<file path="config.mk">
export PLATFORM = asap7
export DESIGN_NAME = dmem_arbiter
export DESIGN_NICKNAME = d
export VERILOG_FILES = /design/src/rtl/dmem_arb_pkg.sv /design/src/rtl/dmem_arbiter.sv
export SDC_FILE = /design/constraint.sdc
export NUM_CORES = 1
export LEC_CHECK = 0
export BUFFER_PORTS_ARGS = -buffer_cell BUFx4_ASAP7_75t_R
export CORE_ASPECT_RATIO = 1.1
export CORE_MARGIN = 1
export CORE_UTILIZATION = 44
export CORNER = BC
export DETAILED_ROUTE_END_ITERATION = 10
export PLACE_DENSITY = 0.9
export SKIP_LAST_GASP = 1
export SLEW_MARGIN = 25
export SYNTH_ARGS = -nofsm -noshare
export SYNTH_HDL_FRONTEND = slang
export SYNTH_SLANG_ARGS = --single-unit
</file>
<file path="constraint.sdc">
# times in ps, capacitances in fF
create_clock -name CLK -period 220 [get_ports CLK]
set_input_delay 33 -clock CLK [delete_from_list [all_inputs] [get_ports CLK]]
set_output_delay 33 -clock CLK [all_outputs]
set_load 10 [all_outputs]
</file>
<file path="src/rtl/dmem_arb_pkg.sv">
`timescale 1ns/1ps
`default_nettype none
// +--------------------------------------------------------------------+
// | Module : dmem_arb_pkg                                              |
// | Brief  : Shared types and defaults for the data-RAM arbiter.       |
// | Rev    : 1.0                                                       |
// +--------------------------------------------------------------------+
package dmem_arb_pkg;

    typedef enum logic [1:0] {
        IDLE  = 2'd0,
        OWN_A = 2'd1,
        OWN_B = 2'd2
    } owner_t;

    localparam int unsigned c_MAX_BURST = 4;

endpackage : dmem_arb_pkg
`default_nettype wire

</file>
<file path="src/rtl/dmem_arbiter.sv">
`timescale 1ns/1ps
`default_nettype none
// +--------------------------------------------------------------------+
// | Module : dmem_arbiter                                              |
// | Brief  : Registered two-port arbiter in front of a single-port     |
// |          asynchronous-read data RAM, with a burst-limited streak.  |
// | Rev    : 1.0                                                       |
// +--------------------------------------------------------------------+
module dmem_arbiter
    import dmem_arb_pkg::*;
#(
    parameter int N         = 1024,
    parameter int DW        = 32,
    parameter int MAX_BURST = c_MAX_BURST
) (
    input  logic                 CLK,
    input  logic                 RST,
    input  logic                 a_req,
    input  logic                 a_we,
    input  logic [$clog2(N)-1:0] a_addr,
    input  logic [DW-1:0]        a_wdata,
    output logic                 a_gnt,
    output logic [DW-1:0]        a_rdata,
    output logic                 a_rvalid,
    input  logic                 b_req,
    input  logic                 b_we,
    input  logic [$clog2(N)-1:0] b_addr,
    input  logic [DW-1:0]        b_wdata,
    output logic                 b_gnt,
    output logic [DW-1:0]        b_rdata,
    output logic                 b_rvalid,
    output logic [$clog2(N)-1:0] ram_addr,
    output logic                 ram_we,
    output logic [DW-1:0]        ram_wdata,
    input  logic [DW-1:0]        ram_rdata,
    output logic [1:0]           owner
);

    localparam int AW = $clog2(N);
    localparam int SW = $clog2(MAX_BURST + 1);
    localparam logic [SW-1:0] c_BURST_LIM = SW'(MAX_BURST);

    owner_t        r_state;
    owner_t        w_state_next;
    logic [SW-1:0] r_streak;
    logic [SW-1:0] w_streak_run;
    logic [SW-1:0] w_streak_next;

    logic [1:0]    w_req;
    logic [1:0]    w_we;
    logic [1:0]    w_gnt;
    logic          w_oth_req;
    logic [DW-1:0] r_rdata  [2];
    logic [1:0]    r_rvalid;

    assign w_req = {b_req, a_req};
    assign w_we  = {b_we,  a_we};

    // Reset gates the grants so no write can slip out during the reset cycle.
    assign w_gnt[0] = (r_state == OWN_A) & a_req & ~RST;
    assign w_gnt[1] = (r_state == OWN_B) & b_req & ~RST;

    assign w_oth_req = (r_state == OWN_B) ? w_req[0] : w_req[1];

    always_comb begin
        w_state_next = r_state;
        w_streak_run = r_streak;
        if (!w_oth_req) begin
            w_streak_run = '0;
        end else if (|w_gnt) begin
            w_streak_run = r_streak + SW'(1);
        end

        case (r_state)
            IDLE: begin
                if (a_req)      w_state_next = OWN_A;
                else if (b_req) w_state_next = OWN_B;
                else            w_state_next = IDLE;
            end
            OWN_A: begin
                if (b_req && (!a_req || w_streak_run >= c_BURST_LIM)) w_state_next = OWN_B;
                else if (a_req)                                       w_state_next = OWN_A;
                else                                                  w_state_next = IDLE;
            end
            OWN_B: begin
                if (a_req && (!b_req || w_streak_run >= c_BURST_LIM)) w_state_next = OWN_A;
                else if (b_req)                                       w_state_next = OWN_B;
                else                                                  w_state_next = IDLE;
            end
            default: w_state_next = IDLE;
        endcase

        w_streak_next = (w_state_next != r_state) ? '0 : w_streak_run;
    end

    always_ff @(posedge CLK) begin
        if (RST) begin
            r_state  <= IDLE;
            r_streak <= '0;
        end else begin
            r_state  <= w_state_next;
            r_streak <= w_streak_next;
        end
    end

    // Read data is captured at the grant edge and held until the next read grant.
    always_ff @(posedge CLK) begin
        if (RST) begin
            r_rvalid   <= '0;
            r_rdata[0] <= '0;
            r_rdata[1] <= '0;
        end else begin
            for (int p = 0; p < 2; p++) begin
                r_rvalid[p] <= w_gnt[p] & ~w_we[p];
                if (w_gnt[p] && !w_we[p]) begin
                    r_rdata[p] <= ram_rdata;
                end
            end
        end
    end

    assign a_gnt     = w_gnt[0];
    assign b_gnt     = w_gnt[1];
    assign a_rdata   = r_rdata[0];
    assign b_rdata   = r_rdata[1];
    assign a_rvalid  = r_rvalid[0];
    assign b_rvalid  = r_rvalid[1];

    assign ram_addr  = (r_state == OWN_B) ? b_addr  : a_addr;
    assign ram_wdata = (r_state == OWN_B) ? b_wdata : a_wdata;
    assign ram_we    = |(w_gnt & w_we);
    assign owner     = r_state;

endmodule : dmem_arbiter
`default_nettype wire

</file>
Word level (Yosys, flattened, before mapping) --
Memories as Yosys holds them, arrays and structs flattened. Index checks and enable logic that the tools add are counted. Widths: inputs -> output; s select.
Storage, ports and cells: bits in writable memories 64, register bits after elaboration 7, memories 1, output and inout port bits 113, word-level logic and storage cells 56, input bits 122
Cells by class: mux-type cells 21, $lt $le $gt $ge 1, $add $sub $neg 1, eq/ne operators 3, reduce and logical (&&, ||, !) cells 14, bitwise gates (word level) 12
Memory list:
- r_rdata | depth 2, width 32, rd ports 2, clocked after Yosys merged registers in 0, write ports 2, line dmem_arbiter.sv:53 | logic [DW-1:0] r_rdata [2];
Operators by type and width (count):
- $mux 32 | 3
- $mux 1 | 10
- $mux 10 | 1
- $mux 2 | 4
- $and 1x1->1 | 6
- $mux 3 | 2
- $pmux 2 s3 | 1
- $reduce_or 2->1 | 3
- $logic_and 1x1->1 | 4
- $logic_not 1->1 | 4
- $add 3x1->3 const B | 1
- $ge 3x3->1 const B | 1
- $not 1->1 | 3
- $and 2x2->2 | 1
- $eq 2x1->1 const B | 1
- $eq 2x2->1 const B | 1
- $logic_not 2->1 | 1
- $logic_or 1x1->1 | 2
- $ne 2x2->1 | 1
- $or 1x1->1 | 2

Logic depth before layout (Yosys ltp) --
Gate-level depths: netlist of run 1.
word-level depth 13, mapped depth 6, depth with buffers taken out 6

Least setup slack after synthesis of run 1 --
Ideal clock, no wire load.
kind flip-flop to output port, from register r_state[0], in the netlist owner[0], to output ram_we, cell stages (with the launch flop) 5, arrival 194.8 ps, required time 187.0 ps, path slack -7.8 ps, buffers on the path 0, path through DFFHQNx1 INVx3 OR4x2 INVx1 AO22x1
Between the ends: cells in the longest elaborated chain, start to end 5, elaborated cells on any way between the ends 8, classes of those cells eq/ne: 2; bitwise: 5; reduce/logical: 1
Ends and longest elaborated chain:
- start, declared | line dmem_arbiter.sv:43 | owner_t r_state;
- start signal, assigned | line dmem_arbiter.sv:101 | r_state <= w_state_next;
- $eq 2x2->1 | line dmem_arbiter.sv:61 | assign w_gnt[1] = (r_state == OWN_B) & b_req & ~RST;
- $and 1x1->1 (2 in series) | line dmem_arbiter.sv:61
- net b_gnt | line dmem_arbiter.sv:29 | output logic b_gnt,
- $and 2x2->2 | line dmem_arbiter.sv:131 | assign ram_we = |(w_gnt & w_we);
- $reduce_or 2->1 | line dmem_arbiter.sv:131
- end, declared | line dmem_arbiter.sv:33 | output logic ram_we,
The timed path passes the listed nets, and every way through them passes these cells.

Final worst setup path of run 1 --
from register r_state[1], in the netlist owner[1], to output ram_wdata[26]
Between the ends: cells in the longest elaborated chain, start to end 2
Ends and longest elaborated chain:
- $eq 2x2->1 | line dmem_arbiter.sv:130 | assign ram_wdata = (r_state == OWN_B) ? b_wdata : a_wdata;
- $mux 32 | line dmem_arbiter.sv:130
- end, declared | line dmem_arbiter.sv:34 | output logic [DW-1:0] ram_wdata,
No other way between the ends.

==> results_dict.tcl, run 1 <==
set metrics [dict create \
    slew_headroom 0.815 \
    drive_above_1_share 0.480 \
    ant_nets 0 \
    failed_checks "negative setup slack" \
    cts_max_level 3 \
    crit_fanout 31 \
    ys_seq_elements 71 \
    synth_compound_area_frac 0.298 \
    fmaxAchievable_mhz 4350 \
    ys_types 24 \
    globalRouteOverflowTotal 0 \
    cts_buffers 9 \
    core_um2 102 \
    synth_comb_area_leader "compound AO/OA/AOI/OAI gates" \
    worstSetupEndpointType "output pin" \
    grt_usage 0.114 \
    hp-class "input pin to flop" \
    worstSkewPairLatency_ps 47 \
    criticalPathCategory "flop to output pin" \
    maxSlewViolCount 0 \
    hold_viol 0 \
    grt_pass1_vias 4395 \
    clockBufferDepth 2 \
    num_vias 4480 \
    setup_viol 44 \
    path_cells "INVx2 > BUFx10 > AND3x1 > AO21x1 > BUFx4" \
    slowest_stage "DFFHQNx1" \
    skew_ps 4.70 \
    drtIter0Drc 82 \
    final_cell_mix "BUFx4 (209), DFFHQNx1 (71), INVx1 (70), AO22x1 (64), AO21x1 (49)" \
    worst_slack_ps -9.84 \
    fin_nets 723 \
    leakagePower_nw 50.7 \
    drc 0 \
    synth-adder-area-share 0 \
    yosysWarnings 1 \
    max_stage_delay_ps 45 \
    synth-seq-area-share 0.454 \
    clk_pin_slew_ps 28 \
    final_area_um2 75.2 \
    syn_nets 481 \
    ir_worst_vdd_v 0.00604 \
    synth_area_um2 45.6 \
    startpoint_type "flop" \
    totalWireLength_mm 1.44 \
    grt_max_degree 34 \
    period_minus_slack_ps 230 \
    required_ps 187 \
    routabilityCongestion 0.584 \
    synth_xor_area_frac 0.00767 \
    worstMarginPinSlew_ps 59.3 \
    place_area_um2 70.7 \
    via_per_inst 6.55 \
    syn_avg_cell_area_um2 0.127 \
    synth-simple-area-share 0.123 \
    diodes 0 \
    fin_crit_sh 1.04 \
    grt_pass1_wl_mm 2.16 \
    netlist_instances 359 \
    area_growth_pct 64.8 \
    die_h_um 12.7 \
    initial_core_util 0.448 \
    port_buffers 234 \
    first_pass_iters 3 \
    cap_violations 0 \
    hpwl_mm 1.10 \
    clkSinkCount 71 \
    rsz0062_at_grt "true" \
    cts_root_buf "BUFx2" \
    die_area_um2 148 \
    fp.dieW_um 11.7 \
    status "finished, violations left" \
    cts_tree "built" \
    wl_per_cell_um 2.10 \
    final_common_cell "BUFx4" \
    p_per_area_nw_per_um2 16200 \
    io_pins 235 \
    crit_arrival_ps 197 \
    num_rows 39 \
    p_total_w 0.00122 \
]
worst max-delay path, delay by kind of cell, from the launching register on:
kind,cells,cell delay (ps)
flip-flops,1,45
AND/OR/NAND/NOR,1,21
AO/OA/AOI/OAI,1,11
buffers and inverters,3,65
flip-flops by register name (all words and copies together), names as in the netlist:
register	cells
r_streak	3
r_rvalid	2
owner	2
r_rdata	64
kinds of logic after synthesis:
family	after synthesis
other	1
XOR/XNOR	2
flip-flops	71
buffers and inverters	102
AND/OR/NAND/NOR	62
AO/OA/AOI/OAI	121
final cells by class:
class,count,area [um2]
tie,1,0.0437
tap,78,2.27
inverter,75,3.37
clock buffer,12,1.08
timing repair buffer,258,27.8
multi-input combinational,185,19.6
sequential,71,20.7
clock inverter,4,0.335
fill,454,26.6
synthesized netlist by cell type, drive strengths merged:
cell | number | area (um2)
XNOR2 | 2 | 0.350
NAND2 | 4 | 0.350
INV | 75 | 3.32
OR3 | 4 | 0.350
DFFHQN | 71 | 20.7
AND3 | 44 | 3.85
AO22 | 65 | 8.53
NOR2 | 4 | 0.408
OA21 | 2 | 0.204
OR2 | 1 | 0.0875
TIELO | 1 | 0.0437
AND4 | 3 | 0.335
OR4 | 2 | 0.219
AOI21 | 2 | 0.233
BUF | 27 | 2.01
OA22 | 1 | 0.146
AO21 | 51 | 4.49
final timing paths:
check                      start        endpoint  slack [ps]  depth (start not counted)
setup / recovery        owner[1]   ram_wdata[26]         -10                          5
hold / removal     ram_rdata[30]  r_rdata[0][30]           3                          2
setup reg to reg        owner[0]     r_streak[1]           6                          8
hold reg to reg   r_rdata[0][46]  r_rdata[0][46]          44                          2
repair_timing:
action | in CTS | in global routing
setup endpoints to repair | 45 | 45
gates cloned | 4 | 0
resized for setup | 58 | 10
hold buffers | 1 | 2
pin swaps | 3 | 1
setup buffers | 8 | 1
hold endpoints to repair | 2 | 2
routing by layer:
metal  global-route usage  wire, um
M4                 0.0573       196
M7                      0         0
M2                  0.222       443
M5                 0.0744       160
M3                  0.213       636
M6                      0         0
report_power, final:
group / internal [W] / leakage, nW / total [W] / switching, W
Clock: 0.000113 / 0.995 / 0.000292 / 0.000178
Combinational: 0.000195 / 38.1 / 0.000423 / 0.000228
Sequential: 0.000499 / 11.7 / 0.000503 / 0.00000422
metrics by stage:
stage / util / TNS, ps / worst slack (ps) / hold slack (ps) / std cells
4_1_cts: 0.734 / -302 / -9.01 / 1.95 / 681
6_report: 0.739 / -260 / -9.84 / 3.43 / 684
2_1_floorplan: - / 0 / 3.47 / 37.4 / 359
3_5_place_dp: 0.694 / 0 / 15.4 / 43.1 / 652
5_1_grt: 0.739 / -685 / -18.0 / 0.121 / 684
3_3_place_gp: 0.694 / 0 / 18.5 / 43.0 / 652
Note: power is estimated with default switching activity, not from simulation.
==> inputs of run 2 (changes only) <==
--- a/config.mk
+++ b/config.mk
@@ -5,13 +5,13 @@
 export SDC_FILE = /design/constraint.sdc
 export NUM_CORES = 1
 export LEC_CHECK = 0
-export BUFFER_PORTS_ARGS = -buffer_cell BUFx4_ASAP7_75t_R
+export BUFFER_PORTS_ARGS = -buffer_cell BUFx2_ASAP7_75t_R
 export CORE_ASPECT_RATIO = 1.1
 export CORE_MARGIN = 1
-export CORE_UTILIZATION = 44
+export CORE_UTILIZATION = 48
 export CORNER = BC
 export DETAILED_ROUTE_END_ITERATION = 10
-export PLACE_DENSITY = 0.9
+export PLACE_DENSITY = 0.95
 export SKIP_LAST_GASP = 1
 export SLEW_MARGIN = 25
 export SYNTH_ARGS = -nofsm -noshare
==> constraint.sdc (replaced) <==
# times in ps, capacitances in fF
create_clock -name CLK -period 273 [get_ports CLK]
set_input_delay 40.95 -clock CLK [delete_from_list [all_inputs] [get_ports CLK]]
set_output_delay 40.95 -clock CLK [all_outputs]
set_load 10 [all_outputs]
==> results_dict.tcl, run 2 (synthesis results as in run 1) <==
set metrics [dict create \
    pwr-share-comb 0.257 \
    drtIter0Drc 65 \
    largest_register "r_rdata" \
    gr-usage-m4 0.0476 \
    initial_core_util 0.495 \
    startpoint_type "flop" \
    hp-class "input pin to flop" \
    final_area_um2 66.0 \
    final_cell_count_no_fill 662 \
    swShare 0.322 \
    grt_max_degree 48 \
    cts_max_level 3 \
    clk_pin_slew_ps 31 \
    ant_nets 0 \
    crit_arrival_ps 227 \
    crit_fanout 47 \
    postCtsHoldBufs 0 \
    holdWs_ps 4.88 \
    grt_pass1_vias 4329 \
    final_common_cell "BUFx2" \
    cts_root_buf "BUFx2" \
    routabilityCongestion 0.594 \
    num_vias 4229 \
    die_h_um 12.2 \
    wl_per_cell_um 2.00 \
    final_cell_mix "BUFx2 (243), INVx1 (73), DFFHQNx1 (70), AO22x1 (65), AO21x1 (49)" \
    ir_worst_vdd_v 0.00576 \
    cap_violations 0 \
    die_area_um2 138 \
    largestRegisters "r_rdata x64, r_streak x3" \
    num_rows 37 \
    period_minus_slack_ps 268 \
    setup_tns_ps 0 \
    fp.dieW_um 11.3 \
    hpwl_mm 1.03 \
    p_clk_frac 0.349 \
    status "complete, no violations" \
    grt.busiest_layer "M2" \
    p_sw_w 0.000332 \
    diodes 0 \
    clkSinkCount 71 \
    maxSlewViolCount 0 \
    use_m3 0.217 \
    worstSetupEndpointType "output pin" \
    port_buffers 234 \
    cts_buffers 9 \
    via_per_inst 6.39 \
    rsz0062_at_grt "false" \
    hold_viol 0 \
    globalRouteOverflowTotal 0 \
    globalRoutem2Util 0.224 \
    grt_usage 0.113 \
    totalWireLength_mm 1.32 \
    seq_power_share 0.394 \
    place_area_um2 63.4 \
    drive_above_1_share 0.457 \
    skew_ps 4.11 \
    p_int_w 0.000701 \
    cts_tree "built" \
    area_growth_pct 44.5 \
    required_ps 232 \
    io_pins 235 \
    leakagePower_nw 39.3 \
    worstMarginPinSlew_ps 128 \
    worstSkewPairLatency_ps 46 \
    fin_nets 705 \
    setup_viol 0 \
    p_per_area_nw_per_um2 15700 \
    largest_reg_flops 64 \
    drc 0 \
    criticalPathCategory "flop to output pin" \
    fin_crit_sh 0.982 \
    clockBufferDepth 2 \
    placed_cells 646 \
    grt_pass1_wl_mm 2.01 \
    core_um2 92.2 \
    first_pass_iters 3 \
    fmaxAchievable_mhz 3730 \
    slew_headroom 0.599 \
]
run 2: cell types whose count changed in the layout (fill, tap and decap cells not counted), moves of 2 or more:
cell / previous run / this run
BUFx4f: 7 / 1
BUFx24: 0 / 2
BUFx10: 2 / 0
BUFx6f: 25 / 0
INVx1: 70 / 73
INVx2: 4 / 1
BUFx12f: 2 / 0
BUFx3: 11 / 5
BUFx4: 209 / 0
BUFx2: 13 / 243
INVx3: 4 / 1
run 2: timing repair:
action                     CTS  global route
gates resized for setup      1             3
setup endpoints to repair    1            43
setup buffers                0             0
run 2: final cells by class:
type                    instances  area (um2)
well taps                      74        2.16
clock inverters                 2       0.437
repair buffers                240        17.6
flip-flops and latches         71        20.7
multi-input cells             185        19.6
clock buffers                  14        2.11
inverters                      75        3.32
tie cells                       1      0.0437
fillers                       414        26.3
run 2: per-layer routing:
metal	vias up	routed length (um)
M5	0	129
M6	0	0
M3	366	605
M4	145	176
M7	-	0
M2	2051	412
M1	1667	-
run 2: power by group through the flow:
| stage | sequential, W | clock (W) | combinational (W) |
|---|---|---|---|
| detailed placement | 0.000423 | 0 | 0.000265 |
| global placement | 0.000423 | 0 | 0.000262 |
| CTS | 0.000407 | 0.000360 | 0.000265 |
| floorplan | 0.000422 | 0 | 0.000185 |
| finish | 0.000407 | 0.000360 | 0.000265 |
| global route | 0.000408 | 0.000372 | 0.000272 |
run 2: final timing paths:
kind              depth (start not counted)            from  slack [ps]             end
hold / removal                            2    ram_rdata[1]           5   r_rdata[0][1]
setup / recovery                          5        owner[1]           5   ram_wdata[20]
setup reg to reg                          4        owner[0]          57  r_rdata[0][15]
hold reg to reg                           2  r_rdata[0][45]          44  r_rdata[0][45]
run 2: metrics by stage:
step / total power, W / util / setup slack [ps]
finish: 0.00103 / 0.715 / 4.87
global route: 0.00105 / 0.715 / 0.300
CTS: 0.00103 / 0.715 / 2.57
detailed placement: 0.000688 / 0.687 / 46.5
global placement: 0.000685 / 0.687 / 49.8
floorplan: 0.000607 / - / 37.3
run 2: worst max-delay path, stage by stage, from the launching register on:
cell      delay, ps
DFFHQNx1         50
INVx1            17
BUFx5            34
AND3x1           27
AO21x1           12
BUFx2            26
==> inputs of run 3 (changes only) <==
--- a/config.mk
+++ b/config.mk
@@ -12,6 +12,7 @@
 export CORNER = BC
 export DETAILED_ROUTE_END_ITERATION = 10
 export PLACE_DENSITY = 0.95
+export SETUP_SLACK_MARGIN = 10.0
 export SKIP_LAST_GASP = 1
 export SLEW_MARGIN = 25
 export SYNTH_ARGS = -nofsm -noshare
==> constraint.sdc (replaced) <==
# times in ps, capacitances in fF
create_clock -name CLK -period 273 [get_ports CLK]
set_input_delay 40.95 -clock CLK [delete_from_list [all_inputs] [get_ports CLK]]
set_output_delay 40.95 -clock CLK [all_outputs]
set_load 5 [all_outputs]
==> results_dict.tcl, run 3 (synthesis results as in run 1) <==
set metrics [dict create \
    postCtsHoldBufs 0 \
    drc 0 \
    p_per_area_nw_per_um2 13000 \
    cp_top_family "flip-flops" \
    place_ws_ps 45.3 \
    required_ps 232 \
    slowest_stage "DFFHQNx2" \
    core_um2 92.2 \
    largestRegisters "r_rdata x64, r_streak x3" \
    crit_fanout 41 \
    placed_cells 645 \
    worst_slack_ps 18.4 \
    status "complete, no violations" \
    initial_core_util 0.495 \
    max_stage_delay_ps 62 \
    clk_pin_slew_ps 33 \
    cts_buffers 9 \
    worstMarginPinSlew_ps 131 \
    wl_m4_um 185 \
    fp.dieW_um 11.3 \
    fin_crit_sh 0.933 \
    ant_nets 0 \
    grt_pass1_vias 4288 \
    rsz0062_at_grt "false" \
    fin_nets 705 \
    reg2reg_depth 4 \
    die_h_um 12.2 \
    leakagePower_nw 38.4 \
    grt_usage 0.115 \
    cp_num_buf_inv 2 \
    skew_ps 3.74 \
    hpwl_mm 1.07 \
    fmaxAchievable_mhz 3930 \
    hold_viol 0 \
    cap_violations 0 \
    holdPathStages 2 \
    cts_tree "built" \
    routabilityCongestion 0.583 \
    num_vias 4278 \
    m3_length_um 592 \
    final_core_util 0.708 \
    drtIter0Drc 122 \
    num-fill-cells 450 \
    register_area_um2 20.7 \
    setup_viol 0 \
    largest_register "r_rdata" \
    grt_max_degree 48 \
    final_cell_mix "BUFx2 (243), INVx1 (73), DFFHQNx1 (70), AO22x1 (65), AO21x1 (49)" \
    crit_arrival_ps 214 \
    grt_pass1_wl_mm 2.02 \
    drive_above_1_share 0.457 \
    startpoint_type "flop" \
    cts_max_level 3 \
    area_growth_pct 43.0 \
    via_per_inst 6.46 \
    worstSetupEndpointType "output pin" \
    totalWireLength_mm 1.33 \
    period_minus_slack_ps 255 \
    diodes 0 \
    clkSinkCount 71 \
    worstSkewPairLatency_ps 47 \
    criticalPathCategory "flop to output pin" \
    clockBufferDepth 2 \
    wl_per_cell_um 2.01 \
    drt-m2-wl_um 427 \
    multi_input_area_um2 19.6 \
    maxSlewViolCount 0 \
    final_cell_count_no_fill 662 \
    worst-path-stages 4 \
    ir_worst_vdd_v 0.00511 \
    final_common_cell "BUFx2" \
    first_pass_iters 4 \
    cts_root_buf "BUFx2" \
    p_total_w 0.000846 \
    port_buffers 234 \
    largest_reg_flops 64 \
    num_rows 37 \
    globalRouteOverflowTotal 0 \
    hp-class "input pin to flop" \
    io_pins 235 \
    die_area_um2 138 \
    path_cells "NAND2x1 > BUFx6f > AO21x1 > BUFx2" \
    slew_headroom 0.589 \
    setup_tns_ps 0 \
]
==> run 3: stage by stage <==
step                      hold WS (ps)  cell area [um2]
after floorplan                   44.5             45.6
after global placement            43.1             63.3
after detailed placement          43.3             63.3
after CTS                         4.22             65.1
after global routing              1.61             65.3
final                             4.37             65.3
==> run 3: per-layer routing <==
layer	global-route usage	part of all wire
M2	0.231	0.32
M4	0.0509	0.14
M7	0	0
M3	0.217	0.44
M6	0	0
M5	0.0687	0.096
==> run 3: area by class of cell <==
| cell class | count | area share |
|---|---|---|
| inverters | 75 | 0.0509 |
| well taps | 74 | 0.0331 |
| clock buffers | 9 | 0.0101 |
| clock inverters | 7 | 0.0168 |
| tie cells | 1 | 0.000670 |
| flip-flops and latches | 71 | 0.317 |
| repair buffers | 240 | 0.272 |
| multi-input cells | 185 | 0.300 |
==> run 3: path summary, 6_finish.rpt <==
| check | from | to | slack [ps] |
|---|---|---|---|
| max | owner[0] | ram_addr[7] | 18 |
| min | ram_rdata[1] | r_rdata[0][33] | 4 |
| max reg2reg | owner[0] | r_rdata[0][18] | 56 |
| min reg2reg | r_rdata[0][12] | r_rdata[0][12] | 44 |
==> run 3: report_power, final <==
part / switching, W / internal (W)
Sequential: 0.00000446 / 0.000403
Clock: 0.000165 / 0.0000658
Combinational: 0.000117 / 0.0000911
==> run 3: timing repair <==
item                       CTS  global route
setup endpoints to repair   42            42
setup buffers                0             1
resized for setup            5             6
